This design was run with a modified .lib file in place of the original IHP SG13G2 PDK's. Gate delays, capacitances and power were changed (see the excerpt below), so these are not the results of the original IHP SG13G2. The PDK's .lef, .gds and wire RC files are unchanged.

### src/rtl/mem_port_arbiter_pkg.sv
// Shared encodings for the memory-port arbiter and the CPU controller that drives it.
// Provides the state codes, the requester-id codes and a counter-width helper.
// No logic; imported by mem_port_arbiter.
package mem_port_arbiter_pkg;

    // Arbiter state encodings
    localparam logic [0:0] ARB_IDLE   = 1'b0;
    localparam logic [0:0] ARB_ACCESS = 1'b1;

    // Requester ids
    localparam logic [0:0] ARB_FETCH  = 1'b0;
    localparam logic [0:0] ARB_DATA   = 1'b1;

    // Bits needed to hold 0..max_val. A zero-width counter is illegal,
    // so the result is never below 1 (e.g. a strict-priority streak counter).
    function automatic int cnt_width(input int max_val);
        int w;
        w = $clog2(max_val + 1);
        return (w < 1) ? 1 : w;
    endfunction

endpackage

### src/rtl/mem_port_arbiter.sv
// Purpose : shares one memory port between instruction fetch and LD/ST data requesters.
// Latency : request sampled at edge k, ack pulses the cycle after edge k+MEM_LATENCY.
// Backpressure: requesters hold req until ack; one access per MEM_LATENCY+1 cycles.
//
// Ports:
//   clock, reset           single clock, synchronous active-high reset
//   f_req/f_addr           fetch request (read only) -> f_ack pulse, f_rdata held
//   d_req/d_we/d_addr/d_wdata  data request (load/store) -> d_ack pulse, d_rdata held
//   mem_addr/mem_wdata/mem_write/mem_rdata  shared memory port
//   busy                   an access is in flight
module mem_port_arbiter
    import mem_port_arbiter_pkg::*;
#(
    parameter int ADDR_W       = 8,
    parameter int DATA_W       = 8,
    parameter int MEM_LATENCY  = 1,
    parameter int STARVE_LIMIT = 3
) (
    input  logic              clock,
    input  logic              reset,
    input  logic              f_req,
    input  logic [ADDR_W-1:0] f_addr,
    output logic              f_ack,
    output logic [DATA_W-1:0] f_rdata,
    input  logic              d_req,
    input  logic              d_we,
    input  logic [ADDR_W-1:0] d_addr,
    input  logic [DATA_W-1:0] d_wdata,
    output logic              d_ack,
    output logic [DATA_W-1:0] d_rdata,
    output logic [ADDR_W-1:0] mem_addr,
    output logic [DATA_W-1:0] mem_wdata,
    output logic              mem_write,
    input  logic [DATA_W-1:0] mem_rdata,
    output logic              busy
);

    localparam int CW = cnt_width(MEM_LATENCY);
    localparam int SW = cnt_width(STARVE_LIMIT);

    localparam logic [CW-1:0] LAT_LAST  = CW'(MEM_LATENCY - 1);
    localparam logic [SW-1:0] STARVE_MAX = SW'(STARVE_LIMIT);
    localparam bit            STARVE_EN  = (STARVE_LIMIT != 0);

    logic [0:0]        state_q,   state_d;
    logic [CW-1:0]     cnt_q,     cnt_d;
    logic [SW-1:0]     streak_q,  streak_d;
    logic [0:0]        win_q,     win_d;
    logic [ADDR_W-1:0] addr_q,    addr_d;
    logic [DATA_W-1:0] wdata_q,   wdata_d;
    logic              write_q,   write_d;
    logic              f_ack_q,   f_ack_d;
    logic              d_ack_q,   d_ack_d;
    logic [DATA_W-1:0] f_rdata_q, f_rdata_d;
    logic [DATA_W-1:0] d_rdata_q, d_rdata_d;

    logic fetch_forced;
    logic grant_data;

    // Fetch overrides data only once the streak of data grants made against
    // a waiting fetch has reached the limit.
    always_comb begin
        fetch_forced = f_req && STARVE_EN && (streak_q == STARVE_MAX);
        grant_data   = d_req && !fetch_forced;
    end

    always_comb begin
        state_d   = state_q;
        cnt_d     = cnt_q;
        streak_d  = streak_q;
        win_d     = win_q;
        addr_d    = addr_q;
        wdata_d   = wdata_q;
        write_d   = write_q;
        f_ack_d   = 1'b0;
        d_ack_d   = 1'b0;
        f_rdata_d = f_rdata_q;
        d_rdata_d = d_rdata_q;

        case (state_q)
            ARB_IDLE: begin
                // A fetch that is not waiting has nothing to be starved of.
                if (!f_req) begin
                    streak_d = '0;
                end
                if (f_req || d_req) begin
                    state_d = ARB_ACCESS;
                    cnt_d   = LAT_LAST;
                    if (grant_data) begin
                        win_d   = ARB_DATA;
                        addr_d  = d_addr;
                        wdata_d = d_wdata;
                        write_d = d_we;
                        // Saturating count; with strict priority it sits at 0.
                        if (f_req && (streak_q != STARVE_MAX)) begin
                            streak_d = streak_q + SW'(1);
                        end
                    end else begin
                        win_d    = ARB_FETCH;
                        addr_d   = f_addr;
                        wdata_d  = '0;
                        write_d  = 1'b0;
                        streak_d = '0;
                    end
                end
            end

            ARB_ACCESS: begin
                if (cnt_q != '0) begin
                    cnt_d = cnt_q - CW'(1);
                end else begin
                    state_d = ARB_IDLE;
                    write_d = 1'b0;
                    if (win_q == ARB_DATA) begin
                        d_ack_d = 1'b1;
                        // write_q still marks a store in this final cycle
                        if (!write_q) begin
                            d_rdata_d = mem_rdata;
                        end
                    end else begin
                        f_ack_d   = 1'b1;
                        f_rdata_d = mem_rdata;
                    end
                end
            end

            default: begin
                state_d = ARB_IDLE;
            end
        endcase
    end

    always_ff @(posedge clock) begin
        if (reset) begin
            state_q   <= ARB_IDLE;
            cnt_q     <= '0;
            streak_q  <= '0;
            win_q     <= ARB_FETCH;
            addr_q    <= '0;
            wdata_q   <= '0;
            write_q   <= 1'b0;
            f_ack_q   <= 1'b0;
            d_ack_q   <= 1'b0;
            f_rdata_q <= '0;
            d_rdata_q <= '0;
        end else begin
            state_q   <= state_d;
            cnt_q     <= cnt_d;
            streak_q  <= streak_d;
            win_q     <= win_d;
            addr_q    <= addr_d;
            wdata_q   <= wdata_d;
            write_q   <= write_d;
            f_ack_q   <= f_ack_d;
            d_ack_q   <= d_ack_d;
            f_rdata_q <= f_rdata_d;
            d_rdata_q <= d_rdata_d;
        end
    end

    assign f_ack     = f_ack_q;
    assign d_ack     = d_ack_q;
    assign f_rdata   = f_rdata_q;
    assign d_rdata   = d_rdata_q;
    assign mem_addr  = addr_q;
    assign mem_wdata = wdata_q;
    assign mem_write = write_q;
    assign busy      = (state_q == ARB_ACCESS);

endmodule

### config.mk
export PLATFORM = ihp-sg13g2
export DESIGN_NAME = mem_port_arbiter
export DESIGN_NICKNAME = d
export VERILOG_FILES = /design/src/rtl/mem_port_arbiter_pkg.sv /design/src/rtl/mem_port_arbiter.sv
export SDC_FILE = /design/constraint.sdc
export NUM_CORES = 1
export LEC_CHECK = 0
export ABC_AREA = 0
export BUFFER_PORTS_ARGS = -buffer_cell sg13g2_buf_1
export CAP_MARGIN = 20
export CORE_ASPECT_RATIO = 0.6
export CORE_UTILIZATION = 46
export DETAILED_ROUTE_END_ITERATION = 8
export GPL_TIMING_DRIVEN = 0
export LIB_FILES = /design/modified/sg13g2_stdcell_typ_1p20V_25C.lib
export MAX_ROUTING_LAYER = Metal4
export PLACE_DENSITY = 0.78
export SETUP_SLACK_MARGIN = 0.1
export SLEW_MARGIN = 40
export SYNTH_ARGS = -nofsm -noshare
export SYNTH_HDL_FRONTEND = slang
export SYNTH_SLANG_ARGS = --single-unit
export TNS_END_PERCENT = 5
### constraint.sdc
create_clock -name clock -period 1.1 [get_ports clock]
set_input_delay 0.22 -clock clock [delete_from_list [all_inputs] [get_ports clock]]
set_output_delay 0.22 -clock clock [all_outputs]
set_load 0.1 [all_outputs]
### ihp-sg13g2_excerpts/config.mk
# Excerpt of ihp-sg13g2/config.mk
# The design's config.mk overrides what is set with ?=.
export DONT_USE_CELLS += \
sg13g2_lgcp_1 \
sg13g2_sighold \
sg13g2_slgcp_1 \
sg13g2_dfrbp_2
export CORE_MARGIN ?= 17.5
export PLACE_DENSITY ?= 0.65
export MIN_ROUTING_LAYER    ?= Metal2
export MAX_ROUTING_LAYER    ?= Metal5
### ihp-sg13g2_excerpts/tech.lef
# Excerpt of ihp-sg13g2/lef/sg13g2_tech.lef
LAYER Metal2
  TYPE ROUTING ;
  DIRECTION VERTICAL ;
  PITCH 0.48 ;
  WIDTH 0.20 ;
END Metal2
LAYER Metal3
  TYPE ROUTING ;
  DIRECTION HORIZONTAL ;
  PITCH 0.42 ;
  WIDTH 0.20 ;
END Metal3
LAYER Metal4
  TYPE ROUTING ;
  DIRECTION VERTICAL ;
  PITCH 0.48 ;
  WIDTH 0.20 ;
END Metal4
LAYER Metal5
  TYPE ROUTING ;
  DIRECTION HORIZONTAL ;
  PITCH 0.42 ;
  WIDTH 0.20 ;
END Metal5
# Excerpt of ihp-sg13g2/lef/sg13g2_stdcell.lef
SITE CoreSite
  CLASS CORE ;
  SIZE 0.48 BY 3.78 ;
END CoreSite
### ihp-sg13g2_excerpts/setRC.tcl
# Excerpt of ihp-sg13g2/setRC.tcl
# Resistance in kohm and capacitance in pF, per um of wire. Final timing uses extracted values instead.
set_layer_rc -layer Metal2 -resistance 2.53519E-03 -capacitance 1.69121E-04
set_layer_rc -layer Metal3 -resistance 1.54329E-03 -capacitance 1.82832E-04
set_layer_rc -layer Metal4 -resistance 6.31424E-04 -capacitance 1.66454E-04
set_layer_rc -layer Metal5 -resistance 6.84051E-04 -capacitance 8.57431E-05
set_wire_rc -signal -resistance 2.07259E-03 -capacitance 1.73072E-04
set_wire_rc -clock -resistance 2.48603E-03 -capacitance 1.44812E-04
### ihp-sg13g2_excerpts/modified/cells.lib
/* modified .lib (not the original values) */
/* An excerpt, not the whole library; the values are the modified ones that the flow read. Cells:
   for some kinds of gate, the type with the most instances after synthesis (run 1). Some cells of
   the worst setup path after synthesis (run 1) are included. Some of that path's arcs have their
   delay table, with only the index points near the path's slews and loads. Where several tables fit
   an arc's edges, the slowest sets its delay; tables that set no delay on this path are left out.
   Further tables are examples, with their first few index points only. Other cells, attributes and
   tables are omitted. */
/* /design/modified/sg13g2_stdcell_typ_1p20V_25C.lib (modified) */
library (sg13g2_stdcell_typ_1p20V_25C) {
  delay_model : table_lookup;
  capacitive_load_unit (1,pf);
  leakage_power_unit : "1pW";
  time_unit : "1ns";
  voltage_unit : "1V";
  input_threshold_pct_fall : 50;
  input_threshold_pct_rise : 50;
  nom_voltage : 1.2;
  output_threshold_pct_fall : 50;
  output_threshold_pct_rise : 50;
  slew_lower_threshold_pct_fall : 20;
  slew_lower_threshold_pct_rise : 20;
  slew_upper_threshold_pct_fall : 80;
  slew_upper_threshold_pct_rise : 80;
  power_lut_template (POWER_7x7ds1) {
    variable_1 : input_transition_time;
    variable_2 : total_output_net_capacitance;
  }
  lu_table_template (TIMING_DELAY_7x7ds1) {
    variable_1 : input_net_transition;
    variable_2 : total_output_net_capacitance;
  }
  power_lut_template (passive_POWER_7x1ds1) {
    variable_1 : input_transition_time;
  }
  cell (sg13g2_a21oi_1) {
    area : 9.072;
    cell_leakage_power : 65.2519;
    pin (Y) {
      direction : "output";
      function : "!((A1*A2)+B1)";
      timing () {
        related_pin : "A1";
        timing_sense : negative_unate;
        timing_type : combinational;
        cell_rise (TIMING_DELAY_7x7ds1) {
          index_1 ("0.0186, 0.0966");
          index_2 ("0.001, 0.0234");
          values ( \
            "0.0675507, 0.257332", \
            "0.104613, 0.304073" \
          );
        }
      }
      internal_power () {
        related_pin : "B1";
        rise_power (POWER_7x7ds1) {
          index_1 ("0.0186, 0.0966, 0.174");
          index_2 ("0.001, 0.0234, 0.039");
          values ( \
            "0.00271188, 0.00325296, 0.00320304", \
            "0.00264, 0.00295201, 0.00301009", \
            "0.00282622, 0.00285944, 0.0029314" \
          );
        }
      }
    }
    pin (A1) {
      direction : "input";
      capacitance : 0.00358656;
      rise_capacitance : 0.00355324;
      fall_capacitance : 0.00361988;
    }
    pin (A2) {
      direction : "input";
      capacitance : 0.00362889;
      rise_capacitance : 0.00368403;
      fall_capacitance : 0.00357376;
    }
    pin (B1) {
      direction : "input";
      capacitance : 0.00342517;
      rise_capacitance : 0.00350907;
      fall_capacitance : 0.00334127;
    }
  }
  cell (sg13g2_and2_1) {
    area : 9.072;
    cell_leakage_power : 119.721;
    pin (X) {
      direction : "output";
      function : "(A*B)";
      timing () {
        related_pin : "A";
        timing_sense : positive_unate;
        timing_type : combinational;
        cell_rise (TIMING_DELAY_7x7ds1) {
          index_1 ("0.0186, 0.0966");
          index_2 ("0.001, 0.0234, 0.039");
          values ( \
            "0.0928165, 0.189115, 0.250299", \
            "0.137882, 0.235543, 0.296621" \
          );
        }
      }
    }
    pin (A) {
      direction : "input";
      capacitance : 0.00274596;
      rise_capacitance : 0.00274792;
      fall_capacitance : 0.002744;
    }
    pin (B) {
      direction : "input";
      capacitance : 0.00273901;
      rise_capacitance : 0.00279666;
      fall_capacitance : 0.00268136;
    }
  }
  cell (sg13g2_buf_1) {
    area : 7.2576;
    cell_leakage_power : 116.936;
    pin (X) {
      direction : "output";
      function : "A";
      timing () {
        related_pin : "A";
        timing_sense : positive_unate;
        timing_type : combinational;
        cell_fall (TIMING_DELAY_7x7ds1) {
          index_1 ("0.174, 0.3294");
          index_2 ("0.0234, 0.039, 0.0648, 0.108");
          values ( \
            "0.197791, 0.240212, 0.309899, 0.426", \
            "0.235453, 0.277758, 0.347523, 0.463662" \
          );
        }
      }
    }
    pin (A) {
      direction : "input";
      capacitance : 0.00314611;
      rise_capacitance : 0.00318689;
      fall_capacitance : 0.00310533;
    }
  }
  cell (sg13g2_dfrbpq_1) {
    area : 48.9888;
    cell_leakage_power : 382.887;
    pin (Q) {
      direction : "output";
      function : "IQ";
      timing () {
        related_pin : "CLK";
        timing_sense : non_unate;
        timing_type : rising_edge;
        cell_rise (TIMING_DELAY_7x7ds1) {
          index_1 ("0.0186, 0.0966");
          index_2 ("0.108, 0.18");
          values ( \
            "0.634235, 0.911091", \
            "0.687031, 0.964064" \
          );
        }
      }
    }
    pin (CLK) {
      direction : "input";
      capacitance : 0.00393295;
      rise_capacitance : 0.00421648;
      fall_capacitance : 0.00360216;
      internal_power () {
        rise_power (passive_POWER_7x1ds1) {
          index_1 ("0.0186, 0.0966, 0.174");
          values ( \
            "0.0146922, 0.0141785, 0.0142136" \
          );
        }
      }
    }
    pin (D) {
      direction : "input";
      capacitance : 0.00201586;
      rise_capacitance : 0.00200153;
      fall_capacitance : 0.0020302;
    }
    pin (RESET_B) {
      direction : "input";
      capacitance : 0.00722306;
      rise_capacitance : 0.00723716;
      fall_capacitance : 0.0072113;
    }
    ff (IQ,IQN) {
      clear : "RESET_B'";
      clocked_on : "CLK";
      next_state : "D";
    }
  }
  cell (sg13g2_inv_1) {
    area : 5.4432;
    cell_leakage_power : 57.9629;
    pin (Y) {
      direction : "output";
      function : "!(A)";
      timing () {
        related_pin : "A";
        timing_sense : negative_unate;
        timing_type : combinational;
        cell_rise (TIMING_DELAY_7x7ds1) {
          index_1 ("0.0186, 0.0966");
          index_2 ("0.001, 0.0234");
          values ( \
            "0.0224155, 0.0925376", \
            "0.0434184, 0.138843" \
          );
        }
      }
    }
    pin (A) {
      direction : "input";
      capacitance : 0.00266673;
      rise_capacitance : 0.00271486;
      fall_capacitance : 0.00261861;
    }
  }
  cell (sg13g2_mux2_1) {
    area : 18.144;
    cell_leakage_power : 125.633;
    pin (X) {
      direction : "output";
      function : "(!S*A0)+(S*A1)";
      timing () {
        related_pin : "S";
        timing_sense : negative_unate;
        timing_type : combinational;
        when : "(A0 * !A1)";
        cell_rise (TIMING_DELAY_7x7ds1) {
          index_1 ("0.174, 0.3294");
          index_2 ("0.001, 0.0234");
          values ( \
            "0.152616, 0.215004", \
            "0.179071, 0.241517" \
          );
        }
      }
      internal_power () {
        related_pin : "S";
        rise_power (POWER_7x7ds1) {
          index_1 ("0.0186, 0.0966, 0.174");
          index_2 ("0.001, 0.0234, 0.039");
          values ( \
            "0.00853216, 0.00888993, 0.00891578", \
            "0.0084463, 0.00878593, 0.00884082", \
            "0.00841698, 0.00869005, 0.00874795" \
          );
        }
      }
    }
    pin (A0) {
      direction : "input";
      capacitance : 0.00308641;
      rise_capacitance : 0.00313354;
      fall_capacitance : 0.00303927;
    }
    pin (A1) {
      direction : "input";
      capacitance : 0.00320192;
      rise_capacitance : 0.00324886;
      fall_capacitance : 0.00315498;
    }
    pin (S) {
      direction : "input";
      capacitance : 0.00560584;
      rise_capacitance : 0.00565721;
      fall_capacitance : 0.00555447;
    }
  }
  cell (sg13g2_nand2_1) {
    area : 7.2576;
    cell_leakage_power : 63.3716;
    pin (Y) {
      direction : "output";
      function : "!(A*B)";
    }
    pin (A) {
      direction : "input";
      capacitance : 0.0034054;
      rise_capacitance : 0.00345462;
      fall_capacitance : 0.00335618;
    }
    pin (B) {
      direction : "input";
      capacitance : 0.00351418;
      rise_capacitance : 0.00365332;
      fall_capacitance : 0.00337504;
    }
  }
  cell (sg13g2_nand3b_1) {
    area : 12.7008;
    pin (Y) {
      direction : "output";
      function : "!(!A_N*B*C)";
      timing () {
        related_pin : "C";
        timing_sense : negative_unate;
        timing_type : combinational;
        cell_fall (TIMING_DELAY_7x7ds1) {
          index_1 ("0.6408, 1.263");
          index_2 ("0.001, 0.0234");
          values ( \
            "0.246556, 0.588476", \
            "0.306706, 0.771576" \
          );
        }
      }
    }
    pin (A_N) {
      direction : "input";
      capacitance : 0.00262262;
      rise_capacitance : 0.00265797;
      fall_capacitance : 0.00258726;
    }
    pin (B) {
      direction : "input";
      capacitance : 0.00350825;
      rise_capacitance : 0.00363297;
      fall_capacitance : 0.00338351;
    }
    pin (C) {
      direction : "input";
      capacitance : 0.00352801;
      rise_capacitance : 0.00367116;
      fall_capacitance : 0.00338487;
    }
  }
  cell (sg13g2_nor2b_1) {
    area : 9.072;
    cell_leakage_power : 98.9961;
    pin (Y) {
      direction : "output";
      function : "!(A+!B_N)";
      timing () {
        related_pin : "B_N";
        timing_sense : positive_unate;
        timing_type : combinational;
        cell_rise (TIMING_DELAY_7x7ds1) {
          index_1 ("0.0186, 0.0966");
          index_2 ("0.001, 0.0234");
          values ( \
            "0.0625448, 0.176783", \
            "0.0917232, 0.206177" \
          );
        }
      }
    }
    pin (A) {
      direction : "input";
      capacitance : 0.00315736;
      rise_capacitance : 0.00323717;
      fall_capacitance : 0.00307755;
    }
    pin (B_N) {
      direction : "input";
      capacitance : 0.0024472;
      rise_capacitance : 0.00247982;
      fall_capacitance : 0.0024146;
    }
  }
  cell (sg13g2_o21ai_1) {
    area : 9.072;
    cell_leakage_power : 131.706;
    pin (Y) {
      direction : "output";
      function : "!((A1+A2)*B1)";
      timing () {
        related_pin : "A1";
        timing_sense : negative_unate;
        timing_type : combinational;
        cell_rise (TIMING_DELAY_7x7ds1) {
          index_1 ("0.0186, 0.0966");
          index_2 ("0.001, 0.0234, 0.039");
          values ( \
            "0.0675099, 0.225863, 0.334294", \
            "0.0963018, 0.258592, 0.367309" \
          );
        }
      }
    }
    pin (A1) {
      direction : "input";
      capacitance : 0.00472017;
      rise_capacitance : 0.00484985;
      fall_capacitance : 0.00459049;
    }
    pin (A2) {
      direction : "input";
      capacitance : 0.00467684;
      rise_capacitance : 0.00493856;
      fall_capacitance : 0.00441512;
    }
    pin (B1) {
      direction : "input";
      capacitance : 0.00449348;
      rise_capacitance : 0.00461947;
      fall_capacitance : 0.0043675;
    }
  }
  cell (sg13g2_or2_1) {
    area : 9.072;
    cell_leakage_power : 117.193;
    pin (X) {
      direction : "output";
      function : "(A+B)";
      timing () {
        related_pin : "A";
        timing_sense : positive_unate;
        timing_type : combinational;
        cell_rise (TIMING_DELAY_7x7ds1) {
          index_1 ("0.0186, 0.0966");
          index_2 ("0.001, 0.0234, 0.039");
          values ( \
            "0.0806044, 0.174948, 0.237057", \
            "0.133748, 0.22884, 0.291025" \
          );
        }
      }
    }
    pin (A) {
      direction : "input";
      capacitance : 0.00239469;
      rise_capacitance : 0.00238552;
      fall_capacitance : 0.00240384;
    }
    pin (B) {
      direction : "input";
      capacitance : 0.00222821;
      rise_capacitance : 0.00227849;
      fall_capacitance : 0.00217791;
    }
  }
  cell (sg13g2_tiehi) {
    area : 7.2576;
    cell_leakage_power : 38.3236;
    pin (L_HI) {
      direction : "output";
      function : "1";
    }
  }
}
# results with the modified .lib
## The excerpt's cells in the synthesized netlist (run 1)

Instances and area:

| cell type | count | area of all instances (um^2) |
|---|---|---|
| dfrbpq_1 | 39 | 1,910.6 |
| a21oi_1 | 19 | 172.4 |
| nand2_1 | 18 | 130.6 |
| o21ai_1 | 17 | 154.2 |
| inv_1 | 12 | 65.3 |
| mux2_1 | 9 | 163.3 |
| nor2b_1 | 9 | 81.6 |
| and2_1 | 8 | 72.6 |
| buf_1 | 7 | 50.8 |
| nand3b_1 | 3 | 38.1 |
| or2_1 | 2 | 18.1 |
| tiehi | 1 | 7.3 |
| other types (13) | 45 | 537.1 |
| all cells | 189 | 3,402.0 |

## Slew, load and delay along the worst setup path after synthesis (run 1)

Ideal clock, no wire load.

| start of the path | value |
|---|---|
| kind | reg-to-reg |
| clock arrival at the launching flip-flop | 0.0000 ns |

Arc by arc:

| cell type | pins | edges | input slew (ns) | fanout | load capacitance (pF) | arc delay (ns) |
|---|---|---|---|---|---|---|
| dfrbpq_1 | CLK to Q | rise to rise | 0.0000 | 8 | 0.1250 | 0.6872 |
| nand3b_1 | C to Y | rise to fall | 0.7101 | 1 | 0.0031 | 0.2867 |
| buf_1 | A to X | fall to fall | 0.1900 | 8 | 0.0444 | 0.2588 |
| mux2_1 | S to X | fall to rise | 0.1741 | 1 | 0.0025 | 0.1568 |
| nor2b_1 | B_N to Y | rise to rise | 0.0495 | 1 | 0.0020 | 0.0792 |

| at the end point | value |
|---|---|
| data arrival time | 1.4686 ns |
| data required time | 0.9261 ns |
| path slack | -0.5425 ns |

# results with the modified .lib
==> results.yml, run 1 <==
global_routing:
  grt-ovfl-total: 0
  grt_pass1_wl_mm: 13.2
  metal2_usage_pct: 20.2
  grt_pass1_vias: 1927
  metal4_usage_pct: 0.434
  grt_start_max_net_pins: 9
  grt_usage_pct: 11.2
  top_usage_layer: "Metal2"
  antenna_found_initial: 0
  use_metal3_pct: 12.5
clock_network:
  clk_pin_slew_ns: 0.06
  cts-root-buf: "buf_4"
  cts_tree: "built"
  h-tree-depth: 3
  cts_made_buffers: 9
  clockBufferDepth: 2
  clock-sinks: 39
  clock_latency_ns: 0.32
sta:
  tightest_slew_ns: 0.295
  finClkSkew_ns: 0.0119
  timing.final.crit_period_ns: 1.33
  relSlewSlack_pct: 88.2
  finalSetupTns_ns: -5.22
  rsz0062_at_grt: "yes"
  drv_fanout: 0
  slew_violations: 0
  finalCritPeriodShare_pct: 121
  whs_ns: 0.147
  setup_slack_ns: -0.233
  fmax_ghz: 0.750
  setup_viol: 36
  hold_viol_final: 0
route:
  drtPass1Iterations: 4
  num_vias: 1805
  vias_per_cell: 5.39
  ant_nets: 0
  drt-initial-drc-count: 124
  wl_per_cell_um: 25.7
  routed_wl_mm: 8.60
  drcViolationCount: 0
worst_setup_path:
  crit_slowest_cell: "dfrbpq_2"
  r2r_setup_slack_ns: -0.23
  arrival_ns: 1.44
  critPathMaxFanout: 8
  endpoint_kind: "register"
  rr_worst_depth: 5
  slowest_delay_ns: 0.29
  crit_required_ns: 1.20
  timing.rr.start: "streak_q[1]"
  crit_type: "reg -> reg"
  cp-start-kind: "register"
  crit_top_cell: "a221oi_1"
  path_cells: "nand3_1, buf_4, buf_16, a221oi_1, a221oi_1"
  rr_endpoint: "mem_addr[2]"
logic_synthesis:
  ys_top_cells_by_area: "dfrbpq_1, a221oi_1, a21oi_1"
  synth_top_cell_area_share_pct: 56.2
  synth-compound-area-share_pct: 16.8
  avgSynthCellArea_sq_um: 18.0
  synth_top_area_cell: "dfrbpq_1"
  ys_types: 25
  synth_area_sq_um: 3400
  ys_warn_count: 1
  synth_comb_area_leader: "compound AO/OA/AOI/OAI gates"
  synth_cells: 189
  ys_ff_latch: 39
  synth-seq-area-share_pct: 56.2
  synth_mux_area_share_pct: 4.80
  synth_xor_area_share_pct: 0
  synthSimpleGateAreaFrac_pct: 15.6
run_status:
  status: "finished with violations"
  violations: "setup timing"
hold_path:
  min_path_type: "in -> reg"
  hold_path_depth: 3
  hold_end: "mem_addr[4]"
  min_from: "f_addr[4]"
power:
  leakagePower_nw: 126
  p_switching_uw: 907
  clkPwrFrac_pct: 19.1
  vdd_drop_max_mv: 8.82
  p_sw_share_pct: 21.1
  power_density_nw_per_um2: 800
  power_mw: 4.30
  p_int_mw: 3.40
  seqPwrFrac_pct: 63.5
  combPwrFrac_pct: 17.4
die:
  die-area_sq_um: 14800
  die_h_um: 102
  num_io_pins: 73
  die_x_um: 146
  tap_cells: 0
  initial_utilization_pct: 48.0
  core_area_sq_um: 7090
  row_count: 17
layout:
  fin_area_sq_um: 5380
  final_util_pct: 75.8
  final_cells: 335
  syn_to_final_growth_pct: 58.1
  drive_above_1_share_pct: 33.7
  num_antenna_cells: 0
  nNetsFinal: 368
placed_design:
  place_inst: 313
  dp_slack_ns: -0.707
  hpwl_mm: 6.36
  port_buffers: 72
  dpl-instance-area_sq_um: 4320
  globalplace.congestion: 0.645
run:
  timing.max_cap.violations: 0
## critical path: cells and delay by family, from the launching register on
family | cells | cell delay [ns]
simple gates | 1 | 0.15
flops | 1 | 0.29
compound gates | 2 | 0.42
buf+inv | 2 | 0.27
## placed cells by master, fill, tap and decap left out, types with 3 or more instances in the layout
| cell type | count |
|---|---|
| and2_1 | 8 |
| o21ai_1 | 17 |
| a21oi_1 | 17 |
| buf_8 | 40 |
| nand3b_1 | 3 |
| tiehi | 39 |
| mux2_1 | 9 |
| dfrbpq_1 | 6 |
| nand2_2 | 4 |
| nor2b_2 | 3 |
| nand3_1 | 10 |
| buf_2 | 8 |
| nor2_1 | 4 |
| nor2b_1 | 8 |
| dfrbpq_2 | 33 |
| buf_1 | 48 |
| inv_1 | 17 |
| buf_4 | 19 |
| a221oi_1 | 16 |
| nand2_1 | 14 |
## cells in the mapped netlist (all sizes together)
| master | instances |
|---|---|
| a21o | 1 |
| a221oi | 16 |
| nand3 | 10 |
| inv | 13 |
| nor3 | 1 |
| and3 | 1 |
| nand3b | 3 |
| and2 | 8 |
| nor2 | 4 |
| a21oi | 19 |
| nand2 | 18 |
| nand2b | 2 |
| dfrbpq | 39 |
| nor2b | 11 |
| o21ai | 17 |
| tiehi | 1 |
| mux2 | 9 |
| or2 | 2 |
| buf | 14 |
## power by group through the flow
stage	clock network (mW)	logic, mW	registers [mW]
floorplan	0	0.188	2.97
global placement	0	0.541	2.73
detailed placement	0	0.562	2.73
CTS	0.830	0.718	2.73
global route	0.891	0.786	2.74
finish	0.821	0.748	2.73
## worst max-delay path by stage
stage	start	end	slack [ns]	cells past startpoint
after floorplan	busy	d_rdata[0]	-0.23	4
after global placement	f_req	mem_addr[5]	-0.27	5
after detailed placement	f_req	mem_wdata[4]	-0.71	8
after CTS	streak_q[1]	mem_addr[2]	-0.20	5
after global routing	streak_q[1]	mem_addr[2]	-0.33	5
final	streak_q[1]	mem_addr[2]	-0.23	5
## layer usage
metal	routed length, um	share of wire (%)
Metal5	0	0
Metal4	352	4.1
Metal3	3650	42
Metal2	4600	53
## registers in the layout, indices dropped and copies added (netlist names)
signal,cells
f_ack,1
mem_wdata,8
d_ack,1
d_rdata,8
streak_q,2
mem_addr,8
f_rdata,8
mem_write,1
busy,1
win_q,1
## layout make-up
cell class                      instances  area (sq um)
Fill cell                             303          1710
Tie cell                               39           283
Clock inverter                          5          27.2
Clock buffer                           10           140
Timing Repair Buffer                   93          1410
Inverter                               13          72.6
Multi-Input combinational cell        122          1300
Buffer                                 14           183
Sequential cell                        39          1970
## cell families (layout without fill, tap and decap cells)
logic type             count (synthesis)  in the layout
multiplexers                           9              9
AO/OA/AOI/OAI                         53             53
AND/OR/NAND/NOR                       60             60
flip-flops                            39             39
buffers and inverters                 27            135
other                                  1             39
## what timing repair did
action,4_1_cts,5_1_grt
setup endpoints to repair,75,74
resized for setup,150,26
setup buffers,6,1
pin swaps,15,5
hold buffers,0,0
No activity file was read; power rests on OpenSTA's default activity.
==> inputs of run 2 (changes only) <==
BUFFER_PORTS_ARGS = -buffer_cell sg13g2_buf_2   (was -buffer_cell sg13g2_buf_1)
# results with the modified .lib
==> run 2 against run 1 <==
  * The flow still finishes with violations (setup timing)
  * Design area barely moved
  * Combinational power grew 0.9%
  * Fmax shrank 4.9%
  * Power about the same
  * Global-route usage shrank 0.45 points
  * Largest cell class unchanged
  * Critical path depth did not move
  * Critical endpoint is now mem_addr[7]
  * Clock power shrank 1%
  * Register-to-register slack got worse by 0.07 ns
  * Wire length down 3.2%
  * Flip-flop and latch count unchanged
  * Sequential power about the same
==> results.yml, run 2 (synthesized netlist as in run 1, its figures left out) <==
hold_path:
  min_path_type: "in -> reg"
clock_network:
  cts_tree: "built"
  h-tree-depth: 3
  clock-sinks: 39
  clockBufferDepth: 2
  cts-root-buf: "buf_4"
  clk_pin_slew_ns: 0.07
  clock_latency_ns: 0.32
  cts_made_buffers: 9
sta:
  finalCritPeriodShare_pct: 127
  rsz0062_at_grt: "yes"
  timing.final.crit_period_ns: 1.40
  setup_slack_ns: -0.301
  fmax_ghz: 0.714
  finalSetupTns_ns: -5.03
  setup_viol: 36
  drv_fanout: 0
  tightest_slew_ns: 0.298
  hold_viol_final: 0
  finClkSkew_ns: 0.0130
  slew_violations: 0
  relSlewSlack_pct: 88.1
run:
  timing.max_cap.violations: 0
layout:
  syn_to_final_growth_pct: 58.0
  num_antenna_cells: 0
  final_util_pct: 75.8
  final_cell_mix: "buf_2, buf_8, tiehi"
  drive_above_1_share_pct: 42.5
  nNetsFinal: 367
  final_common_cell: "buf_2"
  fill_cells: 294
worst_setup_path:
  cp-start-kind: "register"
  slowest_delay_ns: 0.28
  crit_type: "reg -> reg"
  critPathMaxFanout: 8
  crit_slowest_cell: "dfrbpq_2"
  arrival_ns: 1.46
  path_buf_inv: 2
  crit_required_ns: 1.16
  endpoint_kind: "register"
  crit_family: "compound AO/OA/AOI/OAI gates"
  path_cells: "buf_1, and3_1, buf_8, o21ai_1, a221oi_1"
power:
  leakagePower_nw: 128
  vdd_drop_max_mv: 26.9
  p_sw_share_pct: 20.8
  p_int_mw: 3.41
  combPwrFrac_pct: 17.5
  clkPwrFrac_pct: 18.8
  seqPwrFrac_pct: 63.6
  power_density_nw_per_um2: 800
  p_switching_uw: 894
route:
  ant_nets: 0
  wl_per_cell_um: 24.9
  drt-initial-drc-count: 125
  dr_wl_metal4_um: 307
  dr.max_layer_used: "Metal4"
  routed_wl_mm: 8.32
  wl_metal2_mm: 4.29
  drcViolationCount: 0
  num_vias: 1766
  vias_per_cell: 5.29
  drtPass1Iterations: 4
  routed-wl-metal3_mm: 3.72
die:
  num_io_pins: 73
  tap_cells: 0
  die_h_um: 102
  die-area_sq_um: 14800
  die_x_um: 146
  core_area_sq_um: 7090
  initial_utilization_pct: 48.0
  row_count: 17
global_routing:
  grt_start_max_net_pins: 9
  grt_pass1_wl_mm: 12.8
  grt_pass1_vias: 1927
  grt_usage_pct: 10.7
  antenna_found_initial: 0
  grt-ovfl-total: 0
placed_design:
  port_buffers: 72
  hpwl_mm: 6.18
  globalplace.congestion: 0.645
run_status:
  status: "finished with violations"
  violations: "setup timing"
-- run 2: per-layer routing --
layer	global-route usage, %	up-vias
Metal1	-	938
Metal5	-	-
Metal2	18.5	779
Metal3	12.9	49
Metal4	0.155	0
-- run 2: worst reg2reg max path, delay by kind of cell (launching register included) --
family,cells,stage delay (ns)
flip-flops,1,0.28
AO/OA/AOI/OAI,2,0.35
buffers and inverters,2,0.28
AND/OR/NAND/NOR,1,0.23
-- run 2: per-stage QoR --
stage | power [mW] | worst slack, ns | cell area (sq um) | hold WS (ns) | instances
2_1_floorplan | 3.16 | -0.227 | 3700 | 0.391 | 227
3_3_place_gp | 3.31 | -0.216 | 4350 | 0.431 | 299
3_5_place_dp | 3.33 | -0.687 | 4450 | 0.432 | 313
4_1_cts | 4.27 | -0.210 | 5210 | 0.147 | 332
5_1_grt | 4.42 | -0.411 | 5380 | 0.145 | 334
6_report | 4.30 | -0.301 | 5380 | 0.145 | 334
-- run 2: final cells by class --
type                    count  area [sq um]  share of cell area [%]
inverters                  13          72.6                    1.35
plain buffers              14           183                    3.41
flip-flops and latches     39          1970                    36.6
clock buffers              10           140                    2.60
multi-input cells         122          1290                    23.9
repair buffers             92          1420                    26.3
clock inverters             5          27.2                   0.506
tie cells                  39           283                    5.26
-- run 2: final timing paths --
| kind | start | endpoint | slack (ns) | depth (start not counted) |
|---|---|---|---|---|
| setup reg to reg | streak_q[0] | mem_addr[7] | -0.30 | 5 |
| hold reg to reg | win_q | d_ack | 0.43 | 2 |
| hold / removal | f_addr[0] | mem_addr[0] | 0.15 | 3 |
| setup / recovery | streak_q[0] | mem_addr[7] | -0.30 | 5 |
-- run 2: timing repair --
action / 4_1_cts / 5_1_grt
gates cloned: 0 / 0
setup buffers: 4 / 2
hold buffers: 0 / 0
setup endpoints to repair: 75 / 75
hold endpoints to repair: 0 / 0
pin swaps: 8 / 6
gates resized for setup: 102 / 29
-- run 2: power by group through the flow --
stage	sequential (mW)	combinational [mW]	clock, mW
finish	2.74	0.755	0.811
detailed placement	2.73	0.595	0
global route	2.74	0.791	0.892
global placement	2.73	0.576	0
floorplan	2.97	0.188	0
CTS	2.73	0.714	0.826
==> inputs of run 3 (changes only) <==
SKIP_CTS_REPAIR_TIMING = 1   (was unset)
# results with the modified .lib
==> run 3 against run 2 <==
  * The run still ends with setup timing unresolved
  * Critical path type unchanged
  * Wire length is 3.8% lower
  * First-iteration DRC count is 34% lower
  * Critical path depth is 2 higher
  * Clock-buffer cell count stayed put
  * Worst setup slack better by 0.039 ns
  * Final cell count is 0.90% lower
  * Fmax is 2.9% higher
  * Flip-flop and latch count stayed put
  * Clock skew hardly changed
==> results.yml, run 3 (synthesized netlist as in run 1, its figures left out) <==
layout:
  final_cells: 331
  syn_to_final_growth_pct: 54.9
  final_common_cell: "buf_2"
  drive_above_1_share_pct: 39.9
  num_antenna_cells: 0
  nNetsFinal: 364
  final_cell_mix: "buf_2, tiehi, buf_8"
placed_design:
  place_inst: 313
  port_buffers: 72
  dp_slack_ns: -0.687
  globalplace.congestion: 0.645
  hpwl_mm: 6.18
die:
  core_area_sq_um: 7090
  row_count: 17
  die_h_um: 102
  initial_utilization_pct: 48.0
  num_io_pins: 73
  die-area_sq_um: 14800
  die_x_um: 146
  tap_cells: 0
clock_network:
  cts_made_buffers: 9
  cts-root-buf: "buf_4"
  cts_tree: "built"
  h-tree-depth: 3
  clock_latency_ns: 0.31
  clockBufferDepth: 2
  clock-sinks: 39
  clk_pin_slew_ns: 0.07
route:
  dr_wl_metal4_um: 107
  num_vias: 1732
  routed-wl-metal3_mm: 3.68
  dr.max_layer_used: "Metal4"
  ant_nets: 0
  routed_wl_mm: 8.01
  drcViolationCount: 0
  vias_per_cell: 5.23
  wl_metal2_mm: 4.22
  drt-initial-drc-count: 83
  wl_per_cell_um: 24.2
  drtPass1Iterations: 4
power:
  p_int_mw: 3.39
  p_switching_uw: 886
  power_density_nw_per_um2: 811
  clkPwrFrac_pct: 18.9
  combPwrFrac_pct: 17.2
  leakagePower_nw: 129
  p_sw_share_pct: 20.7
  seqPwrFrac_pct: 63.9
  vdd_drop_max_mv: 9.44
sta:
  relSlewSlack_pct: 88.4
  finClkSkew_ns: 0.0128
  drv_fanout: 0
  finalCritPeriodShare_pct: 124
  setup_viol: 36
  setup_slack_ns: -0.262
  hold_viol_final: 0
  rsz0062_at_grt: "yes"
  fmax_ghz: 0.734
  slew_violations: 0
  timing.final.crit_period_ns: 1.36
  tightest_slew_ns: 0.291
  finalSetupTns_ns: -6.11
run_status:
  status: "finished with violations"
  violations: "setup timing"
worst_setup_path:
  crit_type: "reg -> reg"
  cp-start-kind: "register"
  timing.rr.start: "streak_q[0]"
  endpoint_kind: "register"
  slowest_delay_ns: 0.30
  r2r_setup_slack_ns: -0.26
  crit_slowest_cell: "dfrbpq_2"
  critPathMaxFanout: 8
  arrival_ns: 1.46
  path_cells: "nand3_1, buf_4, buf_8, buf_8, buf_16, nand3_1, a21oi_1"
  crit_required_ns: 1.20
  critPathLaunch: "streak_q[0]"
hold_path:
  min_path_type: "in -> reg"
  min_from: "f_addr[0]"
global_routing:
  grt-ovfl-total: 0
  grt_pass1_wl_mm: 11.9
  grt_pass1_vias: 1873
  grt_usage_pct: 9.90
  grt_start_max_net_pins: 9
  antenna_found_initial: 0
run:
  timing.max_cap.violations: 0
run 3: metrics by stage:
step                util (%)  power (mW)  area [sq um]  hold slack [ns]
global route            74.3        4.39          5270            0.156
floorplan                  -        3.16          3700            0.391
global placement        61.3        3.31          4350            0.431
CTS                     65.1        4.11          4620            0.151
detailed placement      62.8        3.33          4450            0.432
finish                  74.3        4.27          5270            0.155
run 3: power by group through the flow:
stage / clock [mW] / combinational (mW) / sequential (mW)
floorplan: 0 / 0.188 / 2.97
global placement: 0 / 0.576 / 2.73
detailed placement: 0 / 0.595 / 2.73
CTS: 0.825 / 0.597 / 2.69
global route: 0.881 / 0.773 / 2.73
finish: 0.808 / 0.737 / 2.73
run 3: layout make-up:
class                           instances  area [sq um]
Buffer                                 14           169
Clock inverter                          5          27.2
Tie cell                               39           283
Timing Repair Buffer                   89          1350
Inverter                               13          72.6
Clock buffer                           10           140
Sequential cell                        39          1950
Multi-Input combinational cell        122          1270
Fill cell                             300          1830
run 3: layer usage:
| layer | vias up | global-route usage [%] |
|---|---|---|
| Metal5 | - | - |
| Metal2 | 774 | 16.4 |
| Metal3 | 24 | 12.5 |
| Metal1 | 934 | - |
| Metal4 | 0 | 0 |
run 3: path summary, 6_finish.rpt:
check / end / cells past startpoint
worst max-delay path: mem_wdata[2] / 7
worst min-delay path: mem_addr[0] / 3
worst max register to register: mem_wdata[2] / 7
worst min register to register: d_rdata[1] / 2
run 3: worst max-delay path: cells and delay by family (launching register included):
kind	cells	cell delay [ns]
flops	1	0.30
simple gates	2	0.22
buf+inv	4	0.44
compound gates	1	0.19
